[src/rtl/cpu_timing_ctrl_if.sv]
// Signal bundle between the CPU timing controller (master) and the Z80 wrapper /
// memory mapper side (slave).
interface cpu_timing_ctrl_if;
    logic       mreq;
    logic       contend;
    logic       pe;
    logic       ne;
    logic       irq;
    logic       hold;
    logic [7:0] hcount;
    logic [8:0] vcount;

    modport master (
        input  mreq, contend,
        output pe, ne, irq, hold, hcount, vcount
    );

    modport slave (
        output mreq, contend,
        input  pe, ne, irq, hold, hcount, vcount
    );
endinterface

[src/rtl/cpu_timing_ctrl.sv]
// Z80 clock-enable sequencer, frame T-state counters, 50 Hz irq and +3-style memory
// contention. Contention is built only when CONTENTION_EN is defined.
module cpu_timing_ctrl #(
    parameter int DIV        = 8,
    parameter int HTOT       = 228,
    parameter int VTOT       = 311,
    parameter int IRQ_LEN    = 32,
    parameter int CONT_V0    = 63,
    parameter int CONT_LINES = 192,
    parameter int CONT_HLEN  = 128
) (
    input  logic              clock,
    input  logic              reset,
    cpu_timing_ctrl_if.master bus
);
    localparam int CW = $clog2(DIV);

    logic [CW-1:0] c;
    logic          tick;
    logic          half;
    logic [7:0]    h_nxt;
    logic [8:0]    v_nxt;

    assign tick = (c == CW'(DIV - 1));
    assign half = (c == CW'(DIV / 2 - 1));

    always_comb begin
        h_nxt = bus.hcount + 8'd1;
        v_nxt = bus.vcount;
        if (bus.hcount == 8'(HTOT - 1)) begin
            h_nxt = 8'd0;
            v_nxt = (bus.vcount == 9'(VTOT - 1)) ? 9'd0 : bus.vcount + 9'd1;
        end
    end

    // Video timing never stretches: counters advance on every boundary, held or not.
    always_ff @(posedge clock or posedge reset) begin
        if (reset) begin
            c          <= '0;
            bus.hcount <= 8'd0;
            bus.vcount <= 9'd0;
            bus.pe     <= 1'b0;
            bus.ne     <= 1'b0;
            bus.irq    <= 1'b1;
        end else begin
            c       <= tick ? '0 : c + 1'b1;
            bus.pe  <= tick && !bus.hold;
            bus.ne  <= half && !bus.hold;
            bus.irq <= !(bus.vcount == 9'd0 && bus.hcount < 8'(IRQ_LEN));
            if (tick) begin
                bus.hcount <= h_nxt;
                bus.vcount <= v_nxt;
            end
        end
    end

`ifdef CONTENTION_EN
    logic granted;
    logic in_win;
    logic hold_nxt;

    // Decision is made for the T-state being entered, hence h_nxt/v_nxt.
    always_comb begin
        in_win   = (v_nxt >= 9'(CONT_V0)) &&
                   (v_nxt <= 9'(CONT_V0 + CONT_LINES - 1)) &&
                   (h_nxt < 8'(CONT_HLEN));
        hold_nxt = !bus.mreq && bus.contend && !granted && in_win &&
                   (h_nxt[2:0] != 3'd1);
    end

    // granted limits each memory cycle to a single penalty; the CPU is frozen while
    // held, so mreq stays low until the access completes.
    always_ff @(posedge clock or posedge reset) begin
        if (reset) begin
            bus.hold <= 1'b0;
            granted  <= 1'b0;
        end else if (tick) begin
            bus.hold <= hold_nxt;
            if (bus.mreq)
                granted <= 1'b0;
            else if (bus.contend && !hold_nxt)
                granted <= 1'b1;
        end
    end
`else
    assign bus.hold = 1'b0;
`endif

endmodule

[src/flat_wrapper.sv]
// flat-port wrapper written by rule: the top's interface ports become plain ports
module cpu_timing_ctrl_flat 
#(
    parameter int DIV        = 8,
    parameter int HTOT       = 228,
    parameter int VTOT       = 311,
    parameter int IRQ_LEN    = 32,
    parameter int CONT_V0    = 63,
    parameter int CONT_LINES = 192,
    parameter int CONT_HLEN  = 128
)
  (clock, reset, bus_mreq, bus_contend, bus_pe, bus_ne, bus_irq, bus_hold, bus_hcount, bus_vcount);
  cpu_timing_ctrl_if bus_i ();
  input  logic clock;
  input  logic reset;
  input wire logic [$bits(bus_i.mreq)-1:0] bus_mreq;
  input wire logic [$bits(bus_i.contend)-1:0] bus_contend;
  output wire logic [$bits(bus_i.pe)-1:0] bus_pe;
  output wire logic [$bits(bus_i.ne)-1:0] bus_ne;
  output wire logic [$bits(bus_i.irq)-1:0] bus_irq;
  output wire logic [$bits(bus_i.hold)-1:0] bus_hold;
  output wire logic [$bits(bus_i.hcount)-1:0] bus_hcount;
  output wire logic [$bits(bus_i.vcount)-1:0] bus_vcount;
  assign bus_i.mreq = bus_mreq;
  assign bus_i.contend = bus_contend;
  assign bus_pe = bus_i.pe;
  assign bus_ne = bus_i.ne;
  assign bus_irq = bus_i.irq;
  assign bus_hold = bus_i.hold;
  assign bus_hcount = bus_i.hcount;
  assign bus_vcount = bus_i.vcount;
  cpu_timing_ctrl #(.DIV(DIV), .HTOT(HTOT), .VTOT(VTOT), .IRQ_LEN(IRQ_LEN), .CONT_V0(CONT_V0), .CONT_LINES(CONT_LINES), .CONT_HLEN(CONT_HLEN)) u_core (.clock(clock), .reset(reset), .bus(bus_i));
endmodule
[config.mk]
export PLATFORM = ihp-sg13g2
export DESIGN_NAME = cpu_timing_ctrl_flat
export DESIGN_NICKNAME = d
export VERILOG_FILES = /design/src/rtl/cpu_timing_ctrl_if.sv /design/src/rtl/cpu_timing_ctrl.sv /design/src/flat_wrapper.sv
export SDC_FILE = /design/constraint.sdc
export NUM_CORES = 1
export LEC_CHECK = 0
export ABC_AREA = 1
export ABC_CLOCK_PERIOD_IN_PS = 1080
export BUFFER_PORTS_ARGS = -buffer_cell sg13g2_buf_2
export CORE_MARGIN = 22
export CORE_UTILIZATION = 50
export DETAILED_ROUTE_END_ITERATION = 8
export PLACE_DENSITY = 0.75
export SLEW_MARGIN = 20
export SYNTH_ARGS = -nofsm -noshare
export SYNTH_HDL_FRONTEND = slang
export SYNTH_SLANG_ARGS = --single-unit
[constraint.sdc]
create_clock -name clock -period 1.08 [get_ports clock]
set_input_delay 0.162 -clock clock [delete_from_list [all_inputs] [get_ports clock]]
set_output_delay 0.162 -clock clock [all_outputs]
set_load 0.05 [all_outputs]
* Word-level counts from Yosys, hierarchy flattened
Cells that the tools add are included.
Cells by class: add/sub/neg operators 3, order comparisons 1, eq/ne operators 4, multiplexer cells 3, reduce and logical (&&, ||, !) cells 4
Operators with widths (count):
- 9-bit by 1-bit adder with 9-bit output (second input constant) | 1
- 9-bit == test (second input constant) | 1
- 9-bit logical NOT | 1
- 9-bit two-way mux | 1
- 8-bit by 1-bit adder with 8-bit output (second input constant) | 1
- 8-bit == test (second input constant) | 1
- 8-bit by 6-bit less-than comparator with 1-bit output (second input constant) | 1
- 8-bit two-way mux | 1
- 3-bit by 1-bit adder with 3-bit output (second input constant) | 1
- 3-bit by 2-bit == test with 1-bit output (second input constant) | 1
- 3-bit == test (second input constant) | 1
- 3-bit two-way mux | 1
- 2-bit AND reduction | 1
- 1-bit logical AND | 1
- 1-bit logical NOT | 1
Storage, ports and cells: register bits after elaboration 23, input bits 4, output and inout bits 21

* Logic depth before layout (Yosys ltp)
Gate-level depths: netlist of the first run.
depth after elaboration 3, depth in mapped cells 7, gate-level depth less buffers 7

* Worst setup path after synthesis of the first run
Ideal clock, no wire load.
path type flip-flop to flip-flop, from reg, netlist name u_core.bus.vcount[1], to reg, netlist name u_core.bus.vcount[7], arrival time 0.979 ns, required time 0.949 ns, setup slack -0.030 ns, stages on the path, launching flop included 7, buffers on the path 0, period minus slack after synthesis 1.110 ns, cells stage by stage dfrbpq_1 > nand2_1 > nor2_2 > nand3_1 > nor2_1 > nand2_1 > xnor2_1
On the way: word-level cells in the longest chain between the ends 2
RTL lines:
- 9-bit by 1-bit adder with 9-bit output or 9-bit == test (tied branches) | RTL line cpu_timing_ctrl.sv:32 | v_nxt = (bus.vcount == 9'(VTOT - 1)) ? 9'd0 : bus.vcount + 9'd1;
- 9-bit two-way mux * | RTL line cpu_timing_ctrl.sv:32
Mark *: on every way between the ends. The rest lies on a longest branch, timed or not. A chain may end at the register's enable or synchronous reset.

* Worst setup path in the final report of the first run
from reg, netlist name u_core.bus.hcount[5], to reg, netlist name u_core.bus.vcount[6]
On the way: word-level cells in the longest chain between the ends 2
RTL lines:
- 8-bit == test | RTL line cpu_timing_ctrl.sv:30 | if (bus.hcount == 8'(HTOT - 1)) begin
- 2-bit AND reduction (no source line)
No other way between the ends.

==> impl_metrics.csv, run 1 <==
group,metric,value,unit
global_routing,antenna_found_initial,0,
route,wl_metal4,107,um
timing,fmax,950,MHz
clocking,cts_tree,"built",
timing,fin_worst_skew,0.0108,ns
global_routing,grt_pass1_wl,5500,um
route,drcViolationCount,0,
timing,finalSetupViolCount,0,
worst_setup_path,critPathTopFamily,"simple AND/OR/NAND/NOR gates",
logic_synthesis,synth-compound-area-share,0.0447,
floorplanning,die-area,11600,sq um
logic_synthesis,synth.area.top_cells,"dfrbpq_1 56%, nand2_1 7.5%, xnor2_1 6.4%",
floorplanning,nWellTaps,0,
logic_synthesis,syn_avg_cell_area,16.4,sq um
route,drtIter0Drc,53,
worst_setup_path,critPathMaxStageDelay,0.23,ns
floorplanning,fp.dieW,108,um
timing,hold_viol,0,
layout,multi_input_area,773,sq um
floorplanning,rows,16,
route,drt_pre_antenna_iters,4,
clocking,clock_latency,0.20,ns
logic_synthesis,synth_comb_area_leader,"simple AND/OR/NAND/NOR gates",
worst_setup_path,cp.required,1.15,ns
logic_synthesis,synth_top_area_share,0.555,
logic_synthesis,synthXorXnorAreaFrac,0.0859,
route,ant_nets,0,
place,pre_cts_slack,0.0361,ns
clocking,cts_sinks,23,
timing,relSlewSlack,0.909,
power_and_ir_drop,power_leakage,102,nW
power_and_ir_drop,ir_worst_vdd,4800,uV
global_routing,grtUsageTotal,0.0452,
worst_setup_path,worst_setup_path_start_kind,"flop",
floorplanning,core,3830,sq um
logic_synthesis,yosysWarnings,1,
worst_setup_path,crit_arrival,1.12,ns
clocking,clockBufferDepth,2,
worst_setup_path,slowest_stage,"dfrbpq_2",
layout,fillers,206,
global_routing,grt_pass1_vias,922,
timing,drv_fanout,0,
logic_synthesis,synthSimpleGateAreaFrac,0.245,
logic_synthesis,yosysMostFrequentCell,"dfrbpq_1",
layout,final_cells,163,
flow_run,cap_violations,0,
logic_synthesis,syn_nets,128,
clocking,clockRootBuffer,"buf_2",
layout,syn_to_final_growth,16.6,%
timing,min_period,1.05,ns
clocking,postCtsHoldBufs,0,
worst_setup_path,endpoint_kind,"flop",
clocking,htree_levels,2,
logic_synthesis,syn-cell-area,2030,sq um
layout,finalNetCount,166,
route,wl_metal3,1530,um
place,routabilityCongestion,0.488,
floorplanning,die_h,108,um
min_path,min_path_type,"input pin to asynchronous set/reset pin",
logic_synthesis,synth_seq_cells,23,
logic_synthesis,synth_area_leader_cell,"dfrbpq_1",
timing,setup_ws,0.0273,ns
timing,tightest_slew,0.229,ns
place,port_buffers,21,
worst_setup_path,criticalPathCategory,"flop to flop",
floorplanning,ioPinCount,25,
timing,holdWs,0.227,ns
place,hpwlAfterDp,2660,um
logic_synthesis,seq_area_frac_synth,0.555,
worst_setup_path,cp_max_fo,7,
worst_setup_path,crit_buf_inv,2,
logic_synthesis,muxShareOfSynthArea,0,
global_routing,grt_max_degree,9,
power_and_ir_drop,powerDensity,605,nW/um^2
route,wl_per_cell,21.6,um
route,metal2_length,1880,um
route,wl,3520,um
logic_synthesis,yosysUniqueCellTypes,21,
layout,layout-drive-gt1-share,0.258,
timing,final_max_slew_viol_count,0,
clocking,clk_pin_slew_worst_paths,0.07,ns
layout,register_area,1140,sq um
timing,finalCritPeriodShare,0.975,
timing,final.setup.tns,0,ns
route,viasPerCell,5.61,
logic_synthesis,synthFlopType,"dfrbpq_1",
logic_synthesis,synthCells,124,
route,num_vias,915,
layout,n_antenna_cell,0,
floorplanning,start_util,0.529,
power_and_ir_drop,power,1.43,mW
global_routing,grt-ovfl-total,0,
place,dp.cells,150,
run_status,outcome,"finished, final reports clean",
clocking,cts_buffers,5,
logic_synthesis,ys_top_cells_by_count,"23 x dfrbpq_1, 21 x nand2_1, 16 x inv_1, 9 x nand3_1, 9 x xnor2_1",
worst_setup_path,path_cells,"nand2_2 > nor3_1 > nand2_1 > nor2_2 > buf_1 > inv_2 > o21ai_1",
## per-stage QoR
stage / util / instance area, sq um
after floorplan: - / 2040
after global placement: 0.587 / 2250
after detailed placement: 0.587 / 2250
after CTS: 0.607 / 2330
after global routing: 0.617 / 2370
final: 0.617 / 2370
## what timing repair did
item	4_1_cts	5_1_grt
setup buffers	2	3
resized for setup	0	5
hold endpoints to repair	0	0
pin swaps	1	3
setup endpoints to repair	4	8
## worst paths after layout
| kind | slack, ns | startpoint | endpoint | depth (start not counted) |
|---|---|---|---|---|
| worst min-delay path | 0.23 | reset | u_core.bus.vcount[0] | 2 |
| worst min register to register | 0.29 | u_core.c[2] | u_core.bus.ne | 1 |
| worst max register to register | 0.03 | u_core.bus.hcount[5] | u_core.bus.vcount[6] | 7 |
| min in group clock | 0.29 | u_core.c[2] | u_core.bus.ne | 1 |
| max in group asynchronous | 0.56 | reset | u_core.c[0] | 3 |
| worst max-delay path | 0.03 | u_core.bus.hcount[5] | u_core.bus.vcount[6] | 7 |
## final cells by class
type / count / area share
tie: 1 / 0.00307
inverter: 18 / 0.0429
timing repair buffer: 33 / 0.119
multi-input combinational: 80 / 0.327
sequential: 23 / 0.481
clock inverter: 1 / 0.00230
clock buffer: 7 / 0.0253
## registers in the layout, indices dropped and copies added (netlist names)
signal / count
u_core.bus.vcount: 9
u_core.bus.hcount: 8
u_core.c: 3
u_core.bus.irq: 1
u_core.bus.ne: 1
u_core.bus.pe: 1
## metal layers
metal   share of wire  track usage  up-vias
Metal2           0.53        0.119      405
Metal5              0            0        -
Metal3           0.43       0.0686       20
Metal1              -            -      490
Metal4          0.030            0        0
## cells in the final DEF (no fill, tap or decap)
cell and instances:
buf_2 28, nand2_1 20, inv_1 17, dfrbpq_1 17, buf_1 12, xnor2_1 9
nand3_1 9, nor2_1 8, o21ai_1 8, dfrbpq_2 6, nor3_1 5, nor4_1 3
nor2b_1 3, nand4_1 3, xor2_1 3, nand2_2 2, inv_2 2, nor2_2 2
a21oi_1 2, nor2b_2 1, nor3_2 1, and3_1 1, tielo 1
## kinds of logic (layout without fill, tap and decap cells)
logic type	count (synthesis)	count (layout)
and+or+nand+nor	58	58
buffers and inverters	20	59
xor gates and xnor gates	12	12
DFF	23	23
AOI/OAI and AO/OA	10	10
other	1	1
## where the power goes
part / switching, mW / internal [mW]
Clock: 0.176 / 0.116
Sequential: 0 / 1.12
Combinational: 0.0150 / 0.00271
Total: 0.191 / 1.24
Note: power is estimated with default switching activity, not from simulation.
==> inputs of run 2 (changes only) <==
==> constraint.sdc (replaced) <==
create_clock -name clock -period 1.08 [get_ports clock]
set_input_delay 0.108 -clock clock [delete_from_list [all_inputs] [get_ports clock]]
set_output_delay 0.108 -clock clock [all_outputs]
set_load 0.05 [all_outputs]
==> impl_metrics.csv, run 2 (same netlist as run 1, synthesis figures left out) <==
group,metric,value,unit
worst_setup_path,criticalPathCategory,"flop to flop",
route,viasPerCell,5.38,
route,metal2_length,2020,um
place,routabilityCongestion,0.489,
timing,final_max_slew_viol_count,0,
floorplanning,ioPinCount,25,
layout,layout-drive-gt1-share,0.269,
worst_setup_path,worstSetupStartpoint,"u_core.c[0]",
power_and_ir_drop,ir_worst_vdd,3980,uV
clocking,clock_latency,0.21,ns
timing,hold_viol,0,
floorplanning,die-area,11600,sq um
layout,reg_top3,"u_core.bus.vcount x9, u_core.bus.hcount x8, u_core.c x3",
min_path,min_path_type,"input pin to asynchronous set/reset pin",
place,hpwlAfterDp,2710,um
power_and_ir_drop,powerDensity,595,nW/um^2
route,drt_pre_antenna_iters,4,
timing,drv_fanout,0,
run_status,outcome,"finished, final reports clean",
power_and_ir_drop,power_leakage,100,nW
floorplanning,die_h,108,um
clocking,clockBufferDepth,2,
layout,final_util,0.631,
timing,finalSetupViolCount,0,
clocking,cts_tree,"built",
flow_run,cap_violations,0,
floorplanning,nWellTaps,0,
route,drtIter0Drc,24,
layout,layout_commonest_cell,"buf_2",
layout,finalNetCount,170,
place,pre_cts_slack,0.0206,ns
floorplanning,fp.dieW,108,um
floorplanning,core,3830,sq um
timing,fmax,1010,MHz
floorplanning,rows,16,
worst_setup_path,endpoint_kind,"flop",
place,dp.cells,148,
timing,fin_worst_skew,0.00944,ns
clocking,cts_sinks,23,
worst_setup_path,crit_arrival,1.08,ns
worst_setup_path,worst-r2r-cell-count,7,
place,port_buffers,21,
global_routing,antenna_found_initial,0,
timing,min_period,0.987,ns
layout,regMostFlops,"u_core.bus.vcount",
global_routing,grt_pass1_wl,5700,um
layout,syn_to_final_growth,19.2,%
route,wl,3560,um
worst_setup_path,cp.required,1.17,ns
route,drcViolationCount,0,
worst_setup_path,r2r-start,"u_core.c[0]",
route,wl_per_cell,21.3,um
layout,largest_reg_flops,9,
worst_setup_path,r2r_setup_slack,0.09,ns
timing,holdWs,0.165,ns
global_routing,grt_max_degree,9,
route,wl_metal4,58,um
worst_setup_path,cp_max_fo,4,
clocking,clk_pin_slew_worst_paths,0.08,ns
clocking,cts_buffers,5,
route,num_vias,899,
place,dpl_cell_area,2230,sq um
timing,finalCritPeriodShare,0.914,
floorplanning,start_util,0.529,
clocking,postCtsHoldBufs,0,
timing,setup_ws,0.0929,ns
global_routing,grtUsageTotal,0.0459,
layout,finish.instance_area,2420,sq um
worst_setup_path,worst_setup_path_start_kind,"flop",
layout,n_antenna_cell,0,
timing,tightest_slew,0.221,ns
route,ant_nets,0,
layout,most-common-layout-cells,"27 x buf_2, 18 x nand2_1, 17 x inv_1",
route,wl_metal3,1480,um
clocking,htree_levels,2,
worst_setup_path,rr_endpoint,"u_core.bus.hcount[7]",
layout,fillers,198,
global_routing,grt-ovfl-total,0,
global_routing,grt_pass1_vias,925,
timing,relSlewSlack,0.912,
layout,final_cells,167,
clocking,clockRootBuffer,"buf_2",
## run 2: cell count changes in the layout (fill, tap and decap cells not counted), sizes merged
cell,previous run,this run
buf,40,44
## run 2: layer usage
| metal | part of all wire | GRT usage |
|---|---|---|
| Metal2 | 0.57 | 0.123 |
| Metal3 | 0.42 | 0.0680 |
| Metal4 | 0.016 | 0 |
| Metal5 | 0 | 0 |
## run 2: stage by stage
stage	setup TNS, ns	power [mW]
after floorplan	0	1.16
after global placement	0	1.16
after detailed placement	0	1.16
after CTS	0	1.45
after global routing	-0.00370	1.48
final	0	1.44
## run 2: worst max-delay path by stage
stage	end	slack (ns)	cells after the start
after floorplan	u_core.bus.vcount[4]	0.004	7
after global placement	u_core.bus.vcount[0]	0.07	7
after detailed placement	u_core.bus.vcount[2]	0.02	7
after CTS	u_core.bus.vcount[2]	0.02	7
after global routing	u_core.bus.vcount[6]	-0.004	6
final	u_core.bus.hcount[7]	0.09	7
## run 2: worst max-delay path, cell delays in order, from the launching register on
cell	delay, ns
dfrbpq_1	0.23
nand2_2	0.09
nor2b_2	0.10
buf_1	0.11
nand4_1	0.16
nand2_1	0.08
nand2_1	0.06
nor2_1	0.05
## run 2: what timing repair did
action | in CTS | in global routing
pin swaps | 1 | 2
setup buffers | 3 | 8
endpoints found under the setup margin | 3 | 10
gates resized for setup | 2 | 8
## run 2: power breakdown
part,switching (mW),internal (mW)
Combinational,0.0147,0.00271
Clock,0.185,0.116
Sequential,0,1.12
## run 2: final cells by class
cell class                      count  area [sq um]  share of cell area
Inverter                           18           102              0.0420
Multi-Input combinational cell     80           780               0.323
Clock inverter                      1          5.44             0.00225
Sequential cell                    23          1140               0.471
Clock buffer                        7          59.9              0.0248
Timing Repair Buffer               37           325               0.134
Tie cell                            1          7.26             0.00300
==> inputs of run 3 (changes only) <==
--- a/config.mk
+++ b/config.mk
@@ -8,10 +8,10 @@
 export ABC_AREA = 1
 export ABC_CLOCK_PERIOD_IN_PS = 1080
 export BUFFER_PORTS_ARGS = -buffer_cell sg13g2_buf_2
-export CORE_MARGIN = 22
-export CORE_UTILIZATION = 50
+export CORE_AREA = 18 18 81 84
 export DETAILED_ROUTE_END_ITERATION = 8
-export PLACE_DENSITY = 0.75
+export DIE_AREA = 0 0 99 102
+export PLACE_DENSITY = 0.78
 export SLEW_MARGIN = 20
 export SYNTH_ARGS = -nofsm -noshare
 export SYNTH_HDL_FRONTEND = slang
==> impl_metrics.csv, run 3 (same netlist as run 1, synthesis figures left out) <==
group,metric,value,unit
clocking,cts_buffers,5,
layout,most-common-layout-cells,"27 x buf_2, 18 x nand2_1, 17 x inv_1, 17 x dfrbpq_1, 15 x buf_1",
place,routabilityCongestion,0.470,
global_routing,grt_max_degree,9,
worst_setup_path,cp_max_fo,4,
timing,holdWs,0.168,ns
timing,fin_worst_skew,0.0135,ns
clocking,htree_levels,2,
layout,final_cells,166,
layout,n_antenna_cell,0,
layout,regMostFlops,"u_core.bus.vcount",
clocking,cts_sinks,23,
flow_run,cap_violations,0,
route,wl,3460,um
clocking,clockRootBuffer,"buf_2",
place,hpwlAfterDp,2590,um
floorplanning,core,4010,sq um
timing,finalCritPeriodShare,0.917,
worst_setup_path,r2r-start,"u_core.c[1]",
timing,finalSetupViolCount,0,
place,pre_cts_slack,0.0119,ns
clocking,postCtsHoldBufs,0,
route,num_vias,940,
timing,final_max_slew_viol_count,0,
worst_setup_path,endpoint_kind,"flop",
clocking,clk_pin_slew_worst_paths,0.07,ns
layout,layout_commonest_cell,"buf_2",
power_and_ir_drop,power_leakage,112,nW
power_and_ir_drop,ir_worst_vdd,8420,uV
route,drcViolationCount,0,
route,wl_per_cell,20.9,um
layout,finalNetCount,169,
clocking,cts_tree,"built",
floorplanning,die-area,10100,sq um
min_path,min_path_type,"input pin to asynchronous set/reset pin",
worst_setup_path,r2r_setup_slack,0.09,ns
power_and_ir_drop,powerDensity,596,nW/um^2
timing,final.setup.tns,0,ns
layout,reg_top3,"u_core.bus.vcount x9, u_core.bus.hcount x8, u_core.c x3",
route,ant_nets,0,
place,port_buffers,21,
global_routing,antenna_found_initial,0,
global_routing,grtUsageTotal,0.0516,
route,viasPerCell,5.66,
worst_setup_path,worst-r2r-cell-count,7,
floorplanning,ioPinCount,25,
worst_setup_path,criticalPathCategory,"flop to flop",
layout,layout-drive-gt1-share,0.271,
worst_setup_path,rr_endpoint,"u_core.bus.hcount[6]",
power_and_ir_drop,power,1.44,mW
timing,rsz0062_at_grt,"true",
worst_setup_path,worst_setup_path_start_kind,"flop",
layout,largest_reg_flops,9,
route,drtIter0Drc,71,
worst_setup_path,crit_arrival,1.07,ns
global_routing,grt-ovfl-total,0,
global_routing,grt_pass1_vias,899,
timing,hold_viol,0,
timing,setup_ws,0.0895,ns
floorplanning,nWellTaps,0,
clocking,clockBufferDepth,2,
floorplanning,fp.dieW,99,um
global_routing,grt_pass1_wl,5680,um
timing,relSlewSlack,0.901,
floorplanning,start_util,0.506,
timing,min_period,0.990,ns
floorplanning,rows,17,
run_status,outcome,"finished, final reports clean",
timing,tightest_slew,0.249,ns
worst_setup_path,cp.required,1.16,ns
timing,drv_fanout,0,
timing,fmax,1010,MHz
place,dp.cells,152,
layout,syn_to_final_growth,19.0,%
clocking,clock_latency,0.21,ns
floorplanning,die_h,102,um
route,drt_pre_antenna_iters,5,
-- run 3: cell count changes in the layout (fill, tap and decap cells not counted), sizes merged --
cell	previous run	this run
buf	44	43
-- run 3: worst max-delay path by stage --
stage | start | to | slack, ns | depth (start not counted)
floorplan | u_core.bus.hcount[6] | u_core.bus.vcount[4] | 0.004 | 7
global placement | u_core.bus.hcount[5] | u_core.bus.vcount[5] | 0.07 | 7
detailed placement | u_core.bus.hcount[5] | u_core.bus.vcount[1] | 0.01 | 7
CTS | u_core.bus.hcount[5] | u_core.bus.vcount[1] | 0.01 | 7
global route | u_core.bus.hcount[5] | u_core.bus.vcount[1] | -0.007 | 7
finish | u_core.c[1] | u_core.bus.hcount[6] | 0.09 | 7
-- run 3: critical path, stage by stage, from the launching register on --
cell and delay (ns):
dfrbpq_1 0.22, nand2_2 0.08, nor2b_2 0.09, buf_1 0.11, nand2_1 0.11, nor2b_2 0.09, nand2_1 0.08, a21oi_1 0.08
-- run 3: repair_timing --
item / 4_1_cts / 5_1_grt
setup buffers: 2 / 4
setup endpoints to repair: 4 / 11
resized for setup: 0 / 7
pin swaps: 1 / 2
-- run 3: routing by layer --
metal   wire length, um  up-vias  track usage  share of wire
Metal5               29        -            0         0.0084
Metal4              113        3      0.00282          0.033
Metal3             1460       35       0.0751           0.42
Metal2             1860      408        0.135           0.54
Metal1                -      494            -              -
-- run 3: final cells by class --
type | count | area [sq um]
clock buffer | 7 | 59.9
inverter | 18 | 102
timing repair buffer | 36 | 318
multi-input combinational | 80 | 784
fill | 212 | 1600
tie | 1 | 7.26
sequential | 23 | 1140
clock inverter | 1 | 5.44
-- run 3: report_power, final --
part | internal [mW] | switching [mW] | total (mW)
Combinational | 0.00271 | 0.0150 | 0.0177
Sequential | 1.12 | 0 | 1.12
Clock | 0.116 | 0.181 | 0.297
-- run 3: through the flow --
| step | utilization | cell area, sq um |
|---|---|---|
| floorplan | - | 2040 |
| global placement | 0.568 | 2280 |
| detailed placement | 0.568 | 2280 |
| CTS | 0.588 | 2360 |
| global route | 0.602 | 2410 |
| finish | 0.602 | 2410 |
